===== config.mk =====
export PLATFORM = ihp-sg13g2
export DESIGN_NAME = btn_conditioner
export DESIGN_NICKNAME = d
export VERILOG_FILES = /design/src/rtl/btn_conditioner_pkg.sv /design/src/rtl/btn_debounce_ch.sv /design/src/rtl/btn_conditioner.sv
export SDC_FILE = /design/constraint.sdc
export NUM_CORES = 1
export LEC_CHECK = 0
export BUFFER_PORTS_ARGS = -buffer_cell sg13g2_buf_2
export CAP_MARGIN = 20
export CORE_UTILIZATION = 42
export CTS_BUF_LIST = sg13g2_buf_8 sg13g2_buf_16
export CTS_CLUSTER_SIZE = 7
export DETAILED_ROUTE_END_ITERATION = 8
export GPL_ROUTABILITY_DRIVEN = 1
export PLACE_DENSITY = 0.59
export SYNTH_ARGS = -nofsm -noshare
export SYNTH_HDL_FRONTEND = slang
export SYNTH_SLANG_ARGS = --single-unit

===== constraint.sdc =====
create_clock -name clk -period 3.1 [get_ports clk]
set_input_delay 0.93 -clock clk [delete_from_list [all_inputs] [get_ports clk]]
set_output_delay 0.93 -clock clk [all_outputs]
set_load 0.02 [all_outputs]

===== src/rtl/btn_conditioner_pkg.sv =====
// Shared types and default timing constants for the button conditioner.
// The optional auto-repeat feature is selected with the BTN_REPEAT_EN macro.
package btn_conditioner_pkg;

  typedef enum logic [1:0] {
    ST_IDLE    = 2'd0,
    ST_CONF_HI = 2'd1,
    ST_PRESSED = 2'd2,
    ST_CONF_LO = 2'd3
  } btn_state_t;

  // Per-channel conditioned outputs, all registered.
  typedef struct packed {
    logic level;
    logic press;
    logic rel;
  } btn_event_t;

  localparam int unsigned DEF_N_BTN         = 4;
  localparam int unsigned DEF_DB_CYCLES     = 1_000_000;
  localparam int unsigned DEF_REPEAT_DELAY  = 50_000_000;
  localparam int unsigned DEF_REPEAT_PERIOD = 20_000_000;

  // Bits needed to count 0..max_count-1; at least one bit.
  function automatic int unsigned cnt_width(input int unsigned max_count);
    int unsigned w;
    w = (max_count <= 32'd1) ? 32'd1 : 32'($clog2(max_count));
    return w;
  endfunction

  function automatic int unsigned max_u(input int unsigned a, input int unsigned b);
    return (a > b) ? a : b;
  endfunction

endpackage


===== src/rtl/btn_debounce_ch.sv =====
// One conditioner channel: 2-FF synchroniser, debounce FSM, registered events.
// With BTN_REPEAT_EN defined, a hold counter adds auto-repeat presses when REPEAT_EN=1.
module btn_debounce_ch
  import btn_conditioner_pkg::*;
#(
  parameter int unsigned DB_CYCLES     = DEF_DB_CYCLES,
  parameter int unsigned REPEAT_DELAY  = DEF_REPEAT_DELAY,
  parameter int unsigned REPEAT_PERIOD = DEF_REPEAT_PERIOD,
  parameter bit          REPEAT_EN     = 1'b0
) (
  input  logic       clk,
  input  logic       reset,
  input  logic       din,
  output btn_event_t ev
);

  localparam int unsigned CNT_W = cnt_width(DB_CYCLES);
  localparam logic [CNT_W-1:0] CNT_MAX = CNT_W'(DB_CYCLES - 32'd1);

  if (DB_CYCLES < 1 || (REPEAT_EN && (REPEAT_DELAY < 1 || REPEAT_PERIOD < 1))) begin : g_bad_param
    $error("btn_debounce_ch: DB_CYCLES and active REPEAT_* values must be >= 1");
  end

  logic [1:0]       sync_q;
  logic             s;
  btn_state_t       state_q, state_d;
  logic [CNT_W-1:0] cnt_q, cnt_d;
  logic             press_edge, release_edge, level_d, rep_fire;
  btn_event_t       ev_d;

  assign s = sync_q[1];

  // Debounce FSM: next state, confirmation counter and edge events.
  always_comb begin
    state_d      = state_q;
    cnt_d        = cnt_q;
    press_edge   = 1'b0;
    release_edge = 1'b0;
    unique case (state_q)
      ST_IDLE: begin
        if (s) begin
          state_d = ST_CONF_HI;
          cnt_d   = '0;
        end
      end
      ST_CONF_HI: begin
        if (!s) begin
          state_d = ST_IDLE;
          cnt_d   = '0;
        end else if (cnt_q == CNT_MAX) begin
          state_d    = ST_PRESSED;
          cnt_d      = '0;
          press_edge = 1'b1;
        end else begin
          cnt_d = cnt_q + CNT_W'(1);
        end
      end
      ST_PRESSED: begin
        if (!s) begin
          state_d = ST_CONF_LO;
          cnt_d   = '0;
        end
      end
      ST_CONF_LO: begin
        if (s) begin
          state_d = ST_PRESSED;
          cnt_d   = '0;
        end else if (cnt_q == CNT_MAX) begin
          state_d      = ST_IDLE;
          cnt_d        = '0;
          release_edge = 1'b1;
        end else begin
          cnt_d = cnt_q + CNT_W'(1);
        end
      end
      default: begin
        state_d = ST_IDLE;
        cnt_d   = '0;
      end
    endcase
  end

  assign level_d = (state_d == ST_PRESSED) || (state_d == ST_CONF_LO);

`ifdef BTN_REPEAT_EN
  localparam int unsigned HOLD_W = cnt_width(max_u(REPEAT_DELAY, REPEAT_PERIOD));
  localparam logic [HOLD_W-1:0] DELAY_MAX  = HOLD_W'(REPEAT_DELAY - 32'd1);
  localparam logic [HOLD_W-1:0] PERIOD_MAX = HOLD_W'(REPEAT_PERIOD - 32'd1);

  logic [HOLD_W-1:0] hold_q, hold_d;
  logic              in_period_q, in_period_d;

  // Hold counter: initial delay after a press, then fixed period; resumes period after a glitch.
  always_comb begin
    hold_d      = hold_q;
    in_period_d = in_period_q;
    rep_fire    = 1'b0;
    if (REPEAT_EN) begin
      if (state_q == ST_PRESSED && state_d == ST_PRESSED) begin
        if (hold_q == (in_period_q ? PERIOD_MAX : DELAY_MAX)) begin
          rep_fire    = 1'b1;
          hold_d      = '0;
          in_period_d = 1'b1;
        end else begin
          hold_d = hold_q + HOLD_W'(1);
        end
      end else if (state_d != state_q) begin
        hold_d = '0;
        if (state_q == ST_CONF_HI) begin
          in_period_d = 1'b0;
        end else if (state_q == ST_CONF_LO && state_d == ST_PRESSED) begin
          in_period_d = 1'b1;
        end else if (state_d == ST_IDLE) begin
          in_period_d = 1'b0;
        end
      end
    end
  end

  always_ff @(posedge clk or posedge reset) begin
    if (reset) begin
      hold_q      <= '0;
      in_period_q <= 1'b0;
    end else begin
      hold_q      <= hold_d;
      in_period_q <= in_period_d;
    end
  end
`else
  assign rep_fire = 1'b0;
`endif

  assign ev_d = '{level: level_d, press: press_edge | rep_fire, rel: release_edge};

  // Synchroniser, FSM state, counter and registered outputs.
  always_ff @(posedge clk or posedge reset) begin
    if (reset) begin
      sync_q  <= '0;
      state_q <= ST_IDLE;
      cnt_q   <= '0;
      ev      <= '0;
    end else begin
      sync_q  <= {sync_q[0], din};
      state_q <= state_d;
      cnt_q   <= cnt_d;
      ev      <= ev_d;
    end
  end

endmodule


===== src/rtl/btn_conditioner.sv =====
// Debounces N_BTN raw buttons into clean levels and one-cycle press/release pulses.
// Define BTN_REPEAT_EN to enable auto-repeat on channels selected by REPEAT_MASK.
module btn_conditioner
  import btn_conditioner_pkg::*;
#(
  parameter int unsigned          N_BTN         = DEF_N_BTN,
  parameter int unsigned          DB_CYCLES     = DEF_DB_CYCLES,
  parameter int unsigned          REPEAT_DELAY  = DEF_REPEAT_DELAY,
  parameter int unsigned          REPEAT_PERIOD = DEF_REPEAT_PERIOD,
  parameter logic [N_BTN-1:0]     REPEAT_MASK   = N_BTN'(4'b1000)
) (
  input  logic             clk,
  input  logic             reset,
  input  logic [N_BTN-1:0] btn_in,
  output logic [N_BTN-1:0] btn_level,
  output logic [N_BTN-1:0] btn_press,
  output logic [N_BTN-1:0] btn_release
);

  if (N_BTN < 1) begin : g_bad_n
    $error("btn_conditioner: N_BTN must be >= 1");
  end

  // Channels are fully independent; each gets its own auto-repeat enable bit.
  for (genvar i = 0; i < N_BTN; i++) begin : g_ch
    btn_event_t ev;

    btn_debounce_ch #(
      .DB_CYCLES    (DB_CYCLES),
      .REPEAT_DELAY (REPEAT_DELAY),
      .REPEAT_PERIOD(REPEAT_PERIOD),
      .REPEAT_EN    (REPEAT_MASK[i])
    ) u_ch (
      .clk  (clk),
      .reset(reset),
      .din  (btn_in[i]),
      .ev   (ev)
    );

    assign btn_level[i]   = ev.level;
    assign btn_press[i]   = ev.press;
    assign btn_release[i] = ev.rel;
  end

endmodule

### Word level (Yosys, flattened, before mapping)

Cells that the tools add are included.

* add/subtract/negate cells: 4
* equality and inequality tests: 32
* muxes and demuxes: 72
* reduce and logical (&&, ||, !) cells: 12

Operators by type and width (number)
* $mux W20: 20
* $pmux W20 S4: 4
* $add A20 B1 Y20 const B: 4
* $eq A20 B20 Y1 const B: 4
* $mux W2: 24
* $eq A2 B2 Y1 const B: 16
* $pmux W2 S4: 4
* $mux W1: 20
* $eq A2 B1 Y1 const B: 4
* $logic_not A2 Y1: 4
* $ne A2 B1 Y1 const B: 4
* $ne A2 B2 Y1 const B: 4
* $reduce_and A2 Y1: 4
* $logic_or A1 B1 Y1: 4

* bits in registers: 108
* input port bits: 6
* output and inout bits: 12
* word-level logic and storage cells: 144

### Logic depth before layout (Yosys ltp)

Gate-level depths: netlist of the first run.

* depth after elaboration: 6
* depth in mapped cells: 8
* gate-level depth less buffers: 5

### Cells and area by module

Synthesis of the first run repeated with hierarchy kept, for this count alone.

* cells, all modules: 640
* area, all modules: 10223.8 sq um

By module, submodules not included
* btn_debounce_ch at g_ch[0].u_ch ...: instances 3, cells each 159, area each 2560.0 sq um, sequential area each 1273.7 sq um
* btn_debounce_ch at g_ch[3].u_ch: instances 1, cells each 163, area each 2543.6 sq um, sequential area each 1273.7 sq um

### Worst setup path before layout of the first run

Ideal clock, no wire load.

* path type: reg2out
* start: reg g_ch[1].u_ch.ev[2] (netlist name)
* end: out btn_level[1]
* arrival time: 0.325 ns
* data required time: 2.170 ns
* path slack: 1.845 ns
* stages on the path, launching flop included: 2
* buffers on the path: 1
* cell sequence: dfrbpq_1 buf_1

RTL lines
* end, declared: line btn_conditioner.sv:15 `output logic [N_BTN-1:0] btn_level,`

No word-level cell between the ends.

### Worst setup path in the final report of the first run

* start: reg g_ch[1].u_ch.ev[2] (netlist name)
* end: out btn_level[1]

No word-level cell between the ends.

==> results of run 1 <==
layout by cell type (no fill, tap or decap), drive strengths merged:
| cell | Yosys | final |
|---|---|---|
| nand4 | 35 | 35 |
| and2 | 18 | 18 |
| a21o | 15 | 15 |
| nand3b | 5 | 5 |
| inv | 34 | 42 |
| mux2 | 6 | 6 |
| dfrbpq | 104 | 104 |
| and4 | 13 | 13 |
| a21oi | 35 | 35 |
| nand3 | 53 | 53 |
| nor2b | 8 | 8 |
| or4 | 3 | 3 |
| xor2 | 9 | 9 |
| xnor2 | 4 | 4 |
| nand2b | 15 | 15 |
| or2 | 5 | 5 |
| nor4 | 20 | 20 |
| o21ai | 92 | 92 |
| a22oi | 11 | 11 |
| nand2 | 39 | 39 |
| buf | 60 | 78 |
| nor3 | 23 | 23 |
| and3 | 7 | 7 |
| nor2 | 34 | 34 |
stage by stage:
step | setup slack [ns] | hold slack, ns | total power, W
global route | 1.423 | 0.1991 | 0.003158
floorplan | 0.1737 | 0.1836 | 0.001925
CTS | 1.466 | 0.1970 | 0.003099
global placement | 1.293 | 0.1853 | 0.001933
finish | 1.493 | 0.1962 | 0.003074
detailed placement | 1.272 | 0.1887 | 0.001936
report_power, final:
part           internal, W  switching, W
registers          0.00183     0.0000128
logic            0.0000230     0.0000561
clock network     0.000780      0.000374
total              0.00263      0.000443
worst min path at each step:
stage	startpoint	endpoint	slack, ns	cells past startpoint
after floorplan	g_ch[0].u_ch.sync_q[0]	g_ch[0].u_ch.sync_q[1]	0.18	0
after CTS	g_ch[1].u_ch.sync_q[0]	g_ch[1].u_ch.sync_q[1]	0.20	0
final	g_ch[2].u_ch.sync_q[0]	g_ch[2].u_ch.sync_q[1]	0.20	0
after detailed placement	g_ch[1].u_ch.sync_q[0]	g_ch[1].u_ch.sync_q[1]	0.19	0
after global placement	g_ch[2].u_ch.sync_q[0]	g_ch[2].u_ch.sync_q[1]	0.19	0
after global routing	g_ch[2].u_ch.sync_q[0]	g_ch[2].u_ch.sync_q[1]	0.20	0
final cells by class:
cell class                 count  area, um2
sequential                   104       5095
multi-input combinational    450       4465
timing repair buffer          61      473.6
clock buffer                  17      749.3
clock inverter                 8      43.55
fill                        1477      13240
inverter                      34      185.1
logic make-up (layout without fill, tap and decap cells):
group,Yosys count,count (layout)
AND/OR/NAND/NOR,278,278
AO/OA/AOI/OAI,153,153
flip-flops,104,104
buffers and inverters,94,120
multiplexers,6,6
XOR/XNOR,13,13
flip-flops by register name, indices dropped and copies added (netlist names):
signal and flops:
g_ch.u_ch.sync_q 8, g_ch.u_ch.ev 12, g_ch.u_ch.state_q 4, g_ch.u_ch.cnt_q 80
routing by layer:
metal	part of all wire [%]	wire length, um
Metal5	0	0
Metal4	2.2	349
Metal3	45	7272
Metal2	53	8557
==> metrics.md, run 1 <==
| Metric | Value |
|---|---|
| Core area | around 24,000 um2 |
| GPL Wtd Cong | 0.4739 |
| Metal3 global-route usage | approximately a tenth |
| Largest family of logic cells by synthesized area | simple AND/OR/NAND/NOR gates |
| Clock transition at path regs | 0.03 ns |
| Ant diodes | 0 |
| Dominant cell type by area after synthesis | dfrbpq_1 |
| Worst r2r src | g_ch[1].u_ch.cnt_q[0] |
| Initial Utilization | a little over two fifths |
| Syn Area/Cell | between 15 and 20 um2 |
| Worst IR Drop VDD | around 0.0057 V |
| Grt total ovfl | 0 |
| Final Setup Violations | 0 |
| PD cells | between 200 and 300 nW/um2 |
| Post-DR vias/cell | ~6.8 |
| TritonCTS clock tree | done |
| Hold/Removal Path Class | reg2reg |
| Count leader, synth | dfrbpq_1 |
| Global-route Metal2 utilization | 15.44% |
| CP Max Fanout | 5 |
| Synth area leaders | dfrbpq_1 (49%), o21ai_1 (8.1%), nand3_1 (4.6%), nand4_1 (3.7%), a21oi_1 (3.1%) |
| Crit path to | btn_level[1] |
| Post-CTS Setup Bufs | 0 |
| Status | complete, but fails checks |
| Synthesis-to-finish area growth | 6.269% |
| Final period utilization | approximately half |
| Max-fanout violation count | 1 |
| Via count | ~4,600 |
| Multiplexer share of the synthesized area | ~1.1% |
| Mapped Area | just over 10,000 um2 |
| Slowest library cell on the worst path | dfrbpq_1 |
| Post-synth top flop | dfrbpq_1 |
| Num tapcells | 0 |
| Die W | 192.1 um |
| Cells after Synth | between 600 and 700 |
| Antenna violations before repair | 0 |
| R2r setup slk | roughly 1.6 ns |
| Rows | 41 |
| MaxCap Viol Count | 0 |
| Metal4 usage | less than 1% |
| Register area share after synthesis | between 40% and 50% |
| Placed Cells | between 600 and 700 |
| Crit Path Class | reg2out |
| Slew headroom | 84.69% |
| GRT Total Usage | a little over 6% |
| Die footprint | 36,890 um2 |
| Share of layout cells above drive strength 1 | 6.677% |
| Post-Place Cell Area | between 10,000 and 15,000 um2 |
| Launch point of the critical path | g_ch[1].u_ch.ev[2] |
| Worst-Skew Late Latency | 0.30 ns |
| Synthesis Warnings | 1 |
| Failing checks | fanout limit |
| First-pass GRT wire length | about 27 mm |
| Top cell type's share of synthesized area | between 40% and 50% |
| Largest net degree at the start of global routing | 17 |
| Required @ worst endpoint | 2.17 ns |
| Total wire length | between 15 and 20 mm |
| Fmax | approximately 0.62 GHz |
| Setup TNS | 0 ns |
| Vias in the first global route | roughly 4,500 |
| Delay of the slowest cell on the worst path | roughly 0.25 ns |
| Final Skew | 0.008619 ns |
| Final instance area | 11,010 um2 |
| Crit end category | output port |
| CTS Buf Count | 17 |
| R2R cell count | 6 |
| R2R Path End | g_ch[1].u_ch.cnt_q[18] |
| Pre-antenna DRT Iters | 4 |
| H-tree Lvls | 4 |
| Drt initial violations | ~280 |
| Worst-path cell chain | buf_2 |
| Layout Utilization | a little under half |
| Least-Margin Pin Slew | approximately 0.38 ns |
| Top Ports | 18 |
| Post-layout nets | 674 |
| Post-synthesis simple-gate area fraction | between 20% and 30% |
| WP depth | 1 |
| Slew Viols, Final | 0 |
| Cts hold-fix bufs | 0 |
| Max clock buf depth | 2 |
| XOR/XNOR Fraction of Synth Area | under 10% |
| RSZ-0062 raised after global routing | no |
| Worst path top cell family by delay | flip-flops |
| Post-synth cell types | 33 |
| DR WL/cell | between 20 and 25 um |
| DP HPWL | about 12 mm |
| DRC | 0 |
| Most frequent cells after synthesis | dfrbpq_1 (104), o21ai_1 (92), nand3_1 (53), nand2_1 (39) |
| P_leak | 872.1 nW |
| CP Buf/Inv Count | 1 |
| Worst path arrival time | between 0.6 and 0.7 ns |
| Antenna Nets Post-Route | 0 |
| Port buffer count | 17 |
| Startpoint Class | flop |
| Min Tclk post-route | 1.607 ns |
| Clk root buf | buf_8 |
| Clk sinks | 104 |
| Gates resized, CTS repair | 0 |
| Complex-gate fraction of the synthesized area | 14.11% |
| Syn nets | ~650 |
| Cell Count, Final, Fillers Out | ~670 |
| Final hold vios | 0 |
| Die height | 192.1 um |
| Yosys reg bits | roughly 100 |
| Gr busiest metal | Metal2 |
Note: power is estimated with default switching activity, not from simulation.
==> run 2: changes to the inputs <==
- ABC_AREA: unset -> 1
- PLACE_DENSITY: 0.59 -> 0.6
- clock period: 3.1 -> 1.6 ns (I/O delays scaled with it)
==> run 2 against run 1 <==
Compared with the run above:
- the run ends with fanout limit, setup timing unresolved
- power up 94%
- die area down 9.7%
- register-to-register slack worse by 1.6 ns
- largest cell class unchanged
==> metrics.md, run 2 <==
| Metric | Value |
|---|---|
| Total power | 0.005974 W (+94%) |
| Startpoint Class | flop |
| Worst-Skew Late Latency | 0.30 ns (about the same) |
| GRT Total Usage | 5.891% (-0.28 points) |
| Delay of the slowest cell on the worst path | 0.19 ns (-0.06 ns) |
| Dominant cell type by area after synthesis | dfrbpq_1 |
| Final Setup Violations | 3 (+3) |
| Via count | 4,162 (-8.5%) |
| Final hold vios | 0 (unchanged) |
| First-pass GRT wire length | 23.49 mm (-14%) |
| H-tree Lvls | 4 (unchanged) |
| Synthesis-to-finish area growth | 17.76% |
| Post-Place Cell Area | 9698 um2 (-5.1%) |
| Clock transition at path regs | 0.03 ns (about the same) |
| Count leader, synth | inv_1 |
| Post-synth top flop | dfrbpq_1 |
| Synthesis Warnings | 1 (unchanged) |
| DRC | 0 (unchanged) |
| Register area share after synthesis | 55.78% (+6.6 points) |
| Number of flip-flops under the largest register name | 80 (unchanged) |
| Share of layout cells above drive strength 1 | 12.85% (+6.2 points) |
| Total wire length | 13.91 mm (-14%) |
| Port buffer count | 17 (unchanged) |
| Worst-path cell chain | nand2_2, nor3_2, nand4_1, nor3_2, nand4_1, nor3_2, nand3_1, buf_1, nor3_2, inv_1, nand2_2, o21ai_1 |
| Post-synth cell types | 23 (-30%) |
| DP HPWL | 10.00 mm (-18%) |
| P_leak | 698.7 nW (-20%) |
| Post-DR vias/cell | 5.813 (-14%) |
| Antenna Nets Post-Route | 0 (unchanged) |
| Status | complete, but fails checks |
| Top cell type's share of synthesized area | 55.78% (+6.6 points) |
| Failing checks | fanout limit, setup timing |
| Die W | 182.5 um (-5.0%) |
| Clk sinks | 104 (unchanged) |
| Most common cell after layout, fill and taps aside | inv_1 |
| PD cells | 555.4 nW/um2 (+99%) |
| Drt initial violations | 197 (-29%) |
| Post-layout nets | 716 (+6.2%) |
| Pre-antenna DRT Iters | 4 (unchanged) |
| Cells after Synth | 598 (-7.7%) |
| Final instance area | 10,760 um2 (-2.3%) |
| Worst IR Drop VDD | 0.009972 V (+75%) |
| Worst path arrival time | 1.81 ns (+1.13 ns) |
| Hold/Removal Path Class | reg2reg |
| Rows | 38 (-7.3%) |
| Required @ worst endpoint | 1.78 ns (-0.39 ns) |
| Crit Path Class | reg2reg |
| RSZ-0062 raised after global routing | yes |
| Most frequent cells after synthesis | inv_1 (114), dfrbpq_1 (104), nand2_1 (87), o21ai_1 (74), nand3_1 (48) |
| Syn nets | 604 (-7.6%) |
| Die footprint | 33,300 um2 (-9.7%) |
| Final period utilization | 102.1% |
| Worst setup margin | -0.03438 ns (-1.527 ns) |
| GPL Wtd Cong | 0.4489 (-5.3%) |
| Mapped Area | 9134 um2 (-12%) |
| Largest net degree at the start of global routing | 17 (unchanged) |
| Top reg by flops | g_ch.u_ch.cnt_q |
| Num tapcells | 0 (unchanged) |
| Core area | 21,100 um2 (-13%) |
| Vias in the first global route | 4,139 (-8.8%) |
| TritonCTS clock tree | done |
| Initial Utilization | 43.29% (+0.56 points) |
| DR WL/cell | 19.43 um (-19%) |
| Slew Viols, Final | 0 (unchanged) |
| Final Skew | 0.006286 ns (-0.002333 ns) |
| Top Ports | 18 (unchanged) |
| Most frequent cells in the layout | inv_1 (117), dfrbpq_1 (98), nand2_1 (80), buf_1 (80), o21ai_1 (74) |
| Synth area leaders | dfrbpq_1 (56%), o21ai_1 (7.4%), nand2_1 (6.9%), inv_1 (6.8%), nand3_1 (4.8%) |
| Max-fanout violation count | 1 (unchanged) |
| Grt total ovfl | 0 (unchanged) |
| Clk root buf | buf_8 |
| Antenna violations before repair | 0 (unchanged) |
| Ant diodes | 0 (unchanged) |
| Least-Margin Pin Slew | 0.3139 ns (-0.07015 ns) |
| CTS Buf Count | 17 (unchanged) |
| Slew headroom | 87.48% (+2.8 points) |
| Syn Area/Cell | 15.27 um2 (-4.5%) |
| Die height | 182.5 um (-5.0%) |
| Slowest library cell on the worst path | dfrbpq_2 |
| Yosys reg bits | 104 (unchanged) |
| Max clock buf depth | 2 (unchanged) |
| Cell mode on critical path | nor3_2 |
| MaxCap Viol Count | 0 (unchanged) |
| CP Max Fanout | 4 (-1) |
| Min Tclk post-route | between 1.5 and 2 ns |
| Biggest regs | g_ch.u_ch.cnt_q: 80 flops, g_ch.u_ch.ev: 12 flops, g_ch.u_ch.sync_q: 8 flops |
| Crit end category | flop |
| Fmax | 0.6119 GHz |
==> run 2: changes by cell type after synthesis, sizes merged, moves of 13 or more <==
cell   change
nand4     -21
and2      -16
buf       -50
inv       +80
a21o      -15
nand2     +55
nor2      +15
and4      -13
o21ai     -18
==> run 2: cell families after synthesis <==
| group | count (synthesis) | synth area share, % |
|---|---|---|
| AND/OR/NAND/NOR | 256 | 24.77 |
| flip-flops | 104 | 55.78 |
| buffers and inverters | 124 | 7.589 |
| AO/OA/AOI/OAI | 108 | 10.90 |
| XOR/XNOR | 6 | 0.9535 |
==> run 2: final timing paths <==
path,startpoint,to,slack (ns),cells after the start
min,g_ch[3].u_ch.sync_q[0],g_ch[3].u_ch.sync_q[1],0.19,0
max reg2reg,g_ch[1].u_ch.cnt_q[1],g_ch[1].u_ch.cnt_q[18],-0.03,12
max,g_ch[1].u_ch.cnt_q[1],g_ch[1].u_ch.cnt_q[18],-0.03,12
min reg2reg,g_ch[3].u_ch.sync_q[0],g_ch[3].u_ch.sync_q[1],0.19,0
min in group asynchronous,reset,g_ch[2].u_ch.ev[0],0.47,2
max in group asynchronous,reset,g_ch[0].u_ch.sync_q[0],0.73,4
==> run 2: final cells by class <==
class / instances / area (um2)
Multi-Input combinational cell: 370 / 3418
Clock buffer: 17 / 749.3
Timing Repair Buffer: 103 / 809.2
Inverter: 114 / 629.6
Clock inverter: 8 / 43.55
Fill cell: 1210 / 10340
Sequential cell: 104 / 5106
==> run 2: timing repair <==
| item | 4_1_cts | 5_1_grt |
|---|---|---|
| hold buffers | 0 | 0 |
| setup endpoints to repair | 2 | 20 |
| setup buffers | 2 | 23 |
| pin swaps | 1 | 23 |
| resized for setup | 0 | 25 |
==> run 2: per-stage QoR <==
step	setup WS (ns)	TNS [ns]	cells	hold slack [ns]	utilization [%]
after floorplan	0.002157	0	598	0.1836	-
after global placement	0.05365	0	667	0.1849	45.97
after detailed placement	-0.01460	-0.01460	667	0.1842	45.97
after CTS	-0.002917	-0.002917	694	0.1925	49.79
after global routing	-0.2034	-2.058	716	0.1952	50.98
final	-0.03438	-0.06757	716	0.1925	50.98
==> run 2: worst max-delay path: cells and delay by family (launching register included) <==
kind            cells  cell delay [ns]
flops               1             0.19
buf+inv             2             0.15
compound gates      1             0.07
simple gates        9             1.11
==> run 2: layer usage <==
metal	wire, um	track usage, %	vias up	share of wire, %
Metal4	217	0	2	1.6
Metal1	-	-	2265	-
Metal2	7795	14.86	1828	56
Metal3	5887	9.314	67	42
Metal5	9	0	-	0.065
==> run 2: where the power goes <==
part / internal, W / total, W / switching (W)
clock: 0.00151 / 0.00227 / 0.000757
combinational: 0.0000436 / 0.000149 / 0.000105
sequential: 0.00354 / 0.00356 / 0.0000119
==> run 3: changes to the inputs <==
- ABC_AREA: 1 -> unset
- PLACE_DENSITY: 0.6 -> 0.59
==> run 3 against run 2 <==
Compared with the run above:
- the run ends with fanout limit unresolved
- combinational power rose by 10%
- sequential cell count did not move
- core utilization fell by 5.1 points
- wire length rose by 17%
- largest cell class unchanged
==> metrics.md, run 3 (synthesis results as in run 1) <==
| Metric | Value |
|---|---|
| Status | complete, but fails checks |
| Failing checks | fanout limit |
| TritonCTS clock tree | done |
| Final instance area | 11,120 um2 (+3.4%) |
| Final Setup Violations | 0 (-3) |
| Most common cell after layout, fill and taps aside | dfrbpq_1 |
| Slew Viols, Final | 0 (unchanged) |
| Port buffer count | 17 (unchanged) |
| Initial Utilization | 42.73% (-0.56 points) |
| CP Max Fanout | 8 (+4) |
| DP HPWL | 11.80 mm (+18%) |
| Worst-Skew Late Latency | 0.30 ns (about the same) |
| Top reg by flops | g_ch.u_ch.cnt_q |
| Required @ worst endpoint | 1.79 ns (about the same) |
| Synthesis-to-finish area growth | 7.354% |
| Final Skew | 0.003394 ns (-0.002892 ns) |
| Worst r2r src | g_ch[3].u_ch.cnt_q[6] |
| Gates resized, CTS repair | 0 (unchanged) |
| Biggest regs | g_ch.u_ch.cnt_q: 80 flops, g_ch.u_ch.ev: 12 flops, g_ch.u_ch.sync_q: 8 flops |
| HP Start | g_ch[1].u_ch.sync_q[0] |
| Least-Margin Pin Slew | 0.3598 ns (+0.04595 ns) |
| Launch point of the critical path | g_ch[3].u_ch.cnt_q[6] |
| Antenna Nets Post-Route | 0 (unchanged) |
| Worst IR Drop VDD | 0.01059 V (+6.2%) |
| Number of flip-flops under the largest register name | 80 (unchanged) |
| Clk root buf | buf_8 |
| Top Ports | 18 (unchanged) |
| Num tapcells | 0 (unchanged) |
| Rows | 41 (+7.9%) |
| Fmax | 0.6936 GHz (+13%) |
| Drt initial violations | 365 (+85%) |
| R2R cell count | 5 (-7) |
| Share of layout cells above drive strength 1 | 8.029% (-4.8 points) |
| Psw | 0.0008959 W (+2.5%) |
| Die footprint | 36,890 um2 (+11%) |
| Slew headroom | 85.65% (-1.8 points) |
| CTS Buf Count | 17 (unchanged) |
| Fillers | 1,440 (+19%) |
| Startpoint Class | flop |
| Die W | 192.1 um (+5.3%) |
| Setup TNS | 0 ns (+0.06757 ns) |
| Largest net degree at the start of global routing | 17 (unchanged) |
| Sequential cell fraction of total power | 59.4% (about the same) |
| MaxCap Viol Count | 0 (unchanged) |
| Final hold vios | 0 (unchanged) |
| Max-fanout violation count | 1 (unchanged) |
| Metal4 WL | 315 um (+45%) |
| First-pass GRT wire length | 26.91 mm (+15%) |
| GPL Wtd Cong | 0.4790 (+6.7%) |
| P_leak | 873.7 nW (+25%) |
| Ant diodes | 0 (unchanged) |
| Grt total ovfl | 0 (unchanged) |
| Min Tclk post-route | 1.442 ns (-0.1927 ns) |
| Switching portion of total power | 14.93% (+0.30 points) |
| Final period utilization | 90.11% (-12 points) |
| Int Pwr | 0.005104 W (about the same) |
| Worst path arrival time | 1.63 ns (-0.18 ns) |
| Total wire length | 16.26 mm (+17%) |
| H-tree Lvls | 4 (unchanged) |
| Delay of the slowest cell on the worst path | 0.34 ns (+0.15 ns) |
| Pre-antenna DRT Iters | 4 (unchanged) |
| Slowest library cell on the worst path | nand4_1 |
| GRT Total Usage | 6.164% (+0.27 points) |
| Post-layout nets | 685 (-4.3%) |
| Worst-path cell chain | nand4_1, nor3_2, nand3_1, nor4_1, a21o_1 |
| DRC | 0 (unchanged) |
| Crit Path Class | reg2reg |
| Placed Cells | 660 (-1.0%) |
| Clk sinks | 104 (unchanged) |
| Via count | 4,605 (+11%) |
| RSZ-0062 raised after global routing | no |
| Wl on Metal2 | 8.406 mm (+7.8%) |
| Cts hold-fix bufs | 0 (unchanged) |
| CP Buf/Inv Count | 0 (-2) |
| Cell Count, Final, Fillers Out | 685 (-4.3%) |
| Max clock buf depth | 2 (unchanged) |
| Hold depth | 0 (unchanged) |
| Antenna violations before repair | 0 (unchanged) |
| Clock share of power | 37.9% (about the same) |
| Most frequent cells in the layout | dfrbpq_1 (104), o21ai_1 (92), nand3_1 (53) |
| Die height | 192.1 um (+5.3%) |
| Routed wl Metal3 | 7.541 mm (+28%) |
| DR WL/cell | 23.74 um (+22%) |
| Clock transition at path regs | 0.03 ns (about the same) |
| PD cells | 539.4 nW/um2 (-2.9%) |
| Core area | 24,250 um2 (+15%) |
| WP depth | 5 (-7) |
| Post-Place Cell Area | 10,330 um2 (+6.5%) |
| Post-CTS Setup Bufs | 0 (-2) |
| Layout Utilization | 45.87% (-5.1 points) |
| Crit end category | flop |
| Worst path top cell family by delay | simple AND/OR/NAND/NOR gates |
| Hold/Removal Path Class | reg2reg |
| Comb power frac | 2.7% (+0.2 points) |
| Post-DR vias/cell | 6.723 (+16%) |
| Vias in the first global route | 4,482 (+8.3%) |
==> run 3: cell count changes in the layout (fill, tap and decap cells not counted), moves of 14 or more <==
cell / change
inv_1: -76
nand2_1: -41
buf_1: -34
nand4_1: +21
o21ai_1: +18
and2_1: +16
a21o_1: +15
nand2_2: -14
==> run 3: worst paths after layout <==
kind	endpoint	slack, ns
setup / recovery	g_ch[3].u_ch.cnt_q[18]	0.16
max in group asynchronous	g_ch[3].u_ch.cnt_q[13]	0.71
setup reg to reg	g_ch[3].u_ch.cnt_q[18]	0.16
min in group asynchronous	g_ch[2].u_ch.cnt_q[10]	0.54
hold / removal	g_ch[1].u_ch.sync_q[1]	0.20
hold reg to reg	g_ch[1].u_ch.sync_q[1]	0.20
==> run 3: worst register-to-register path, stage delays in order (launching register included) <==
cell      delay [ns]
dfrbpq_1        0.24
nand4_1         0.34
nor3_2          0.30
nand3_1         0.21
nor4_1          0.14
a21o_1          0.10
==> run 3: layer usage <==
metal,vias up,track usage (%),share of wire (%)
Metal1,2439,-,-
Metal2,2083,14.80,52
Metal3,83,10.27,46
Metal4,0,0.02424,1.9
Metal5,-,0,0
==> run 3: area by class of cell <==
type	count	area [um2]	share of cell area, %
sequential	104	5095	45.80
multi-input combinational	450	4465	40.14
clock buffer	17	749.3	6.736
timing repair buffer	72	584.2	5.252
inverter	34	186.9	1.680
clock inverter	8	43.55	0.3915
==> run 3: per-stage QoR <==
stage | power, W | hold WS (ns) | setup slack, ns
after detailed placement | 0.003760 | 0.1891 | 0.1577
after global routing | 0.006185 | 0.2025 | 0.008679
after floorplan | 0.003720 | 0.1836 | 0.002157
final | 0.006001 | 0.1957 | 0.1583
after CTS | 0.006059 | 0.1975 | 0.1407
after global placement | 0.003755 | 0.1857 | 0.2265
==> run 3: power by group through the flow <==
stage | clock network [W] | logic, W | registers (W)
after floorplan | 0 | 0.000134 | 0.00359
after global placement | 0 | 0.000161 | 0.00359
after detailed placement | 0 | 0.000164 | 0.00360
after CTS | 0.00233 | 0.000165 | 0.00356
after global routing | 0.00244 | 0.000185 | 0.00356
final | 0.00227 | 0.000164 | 0.00356
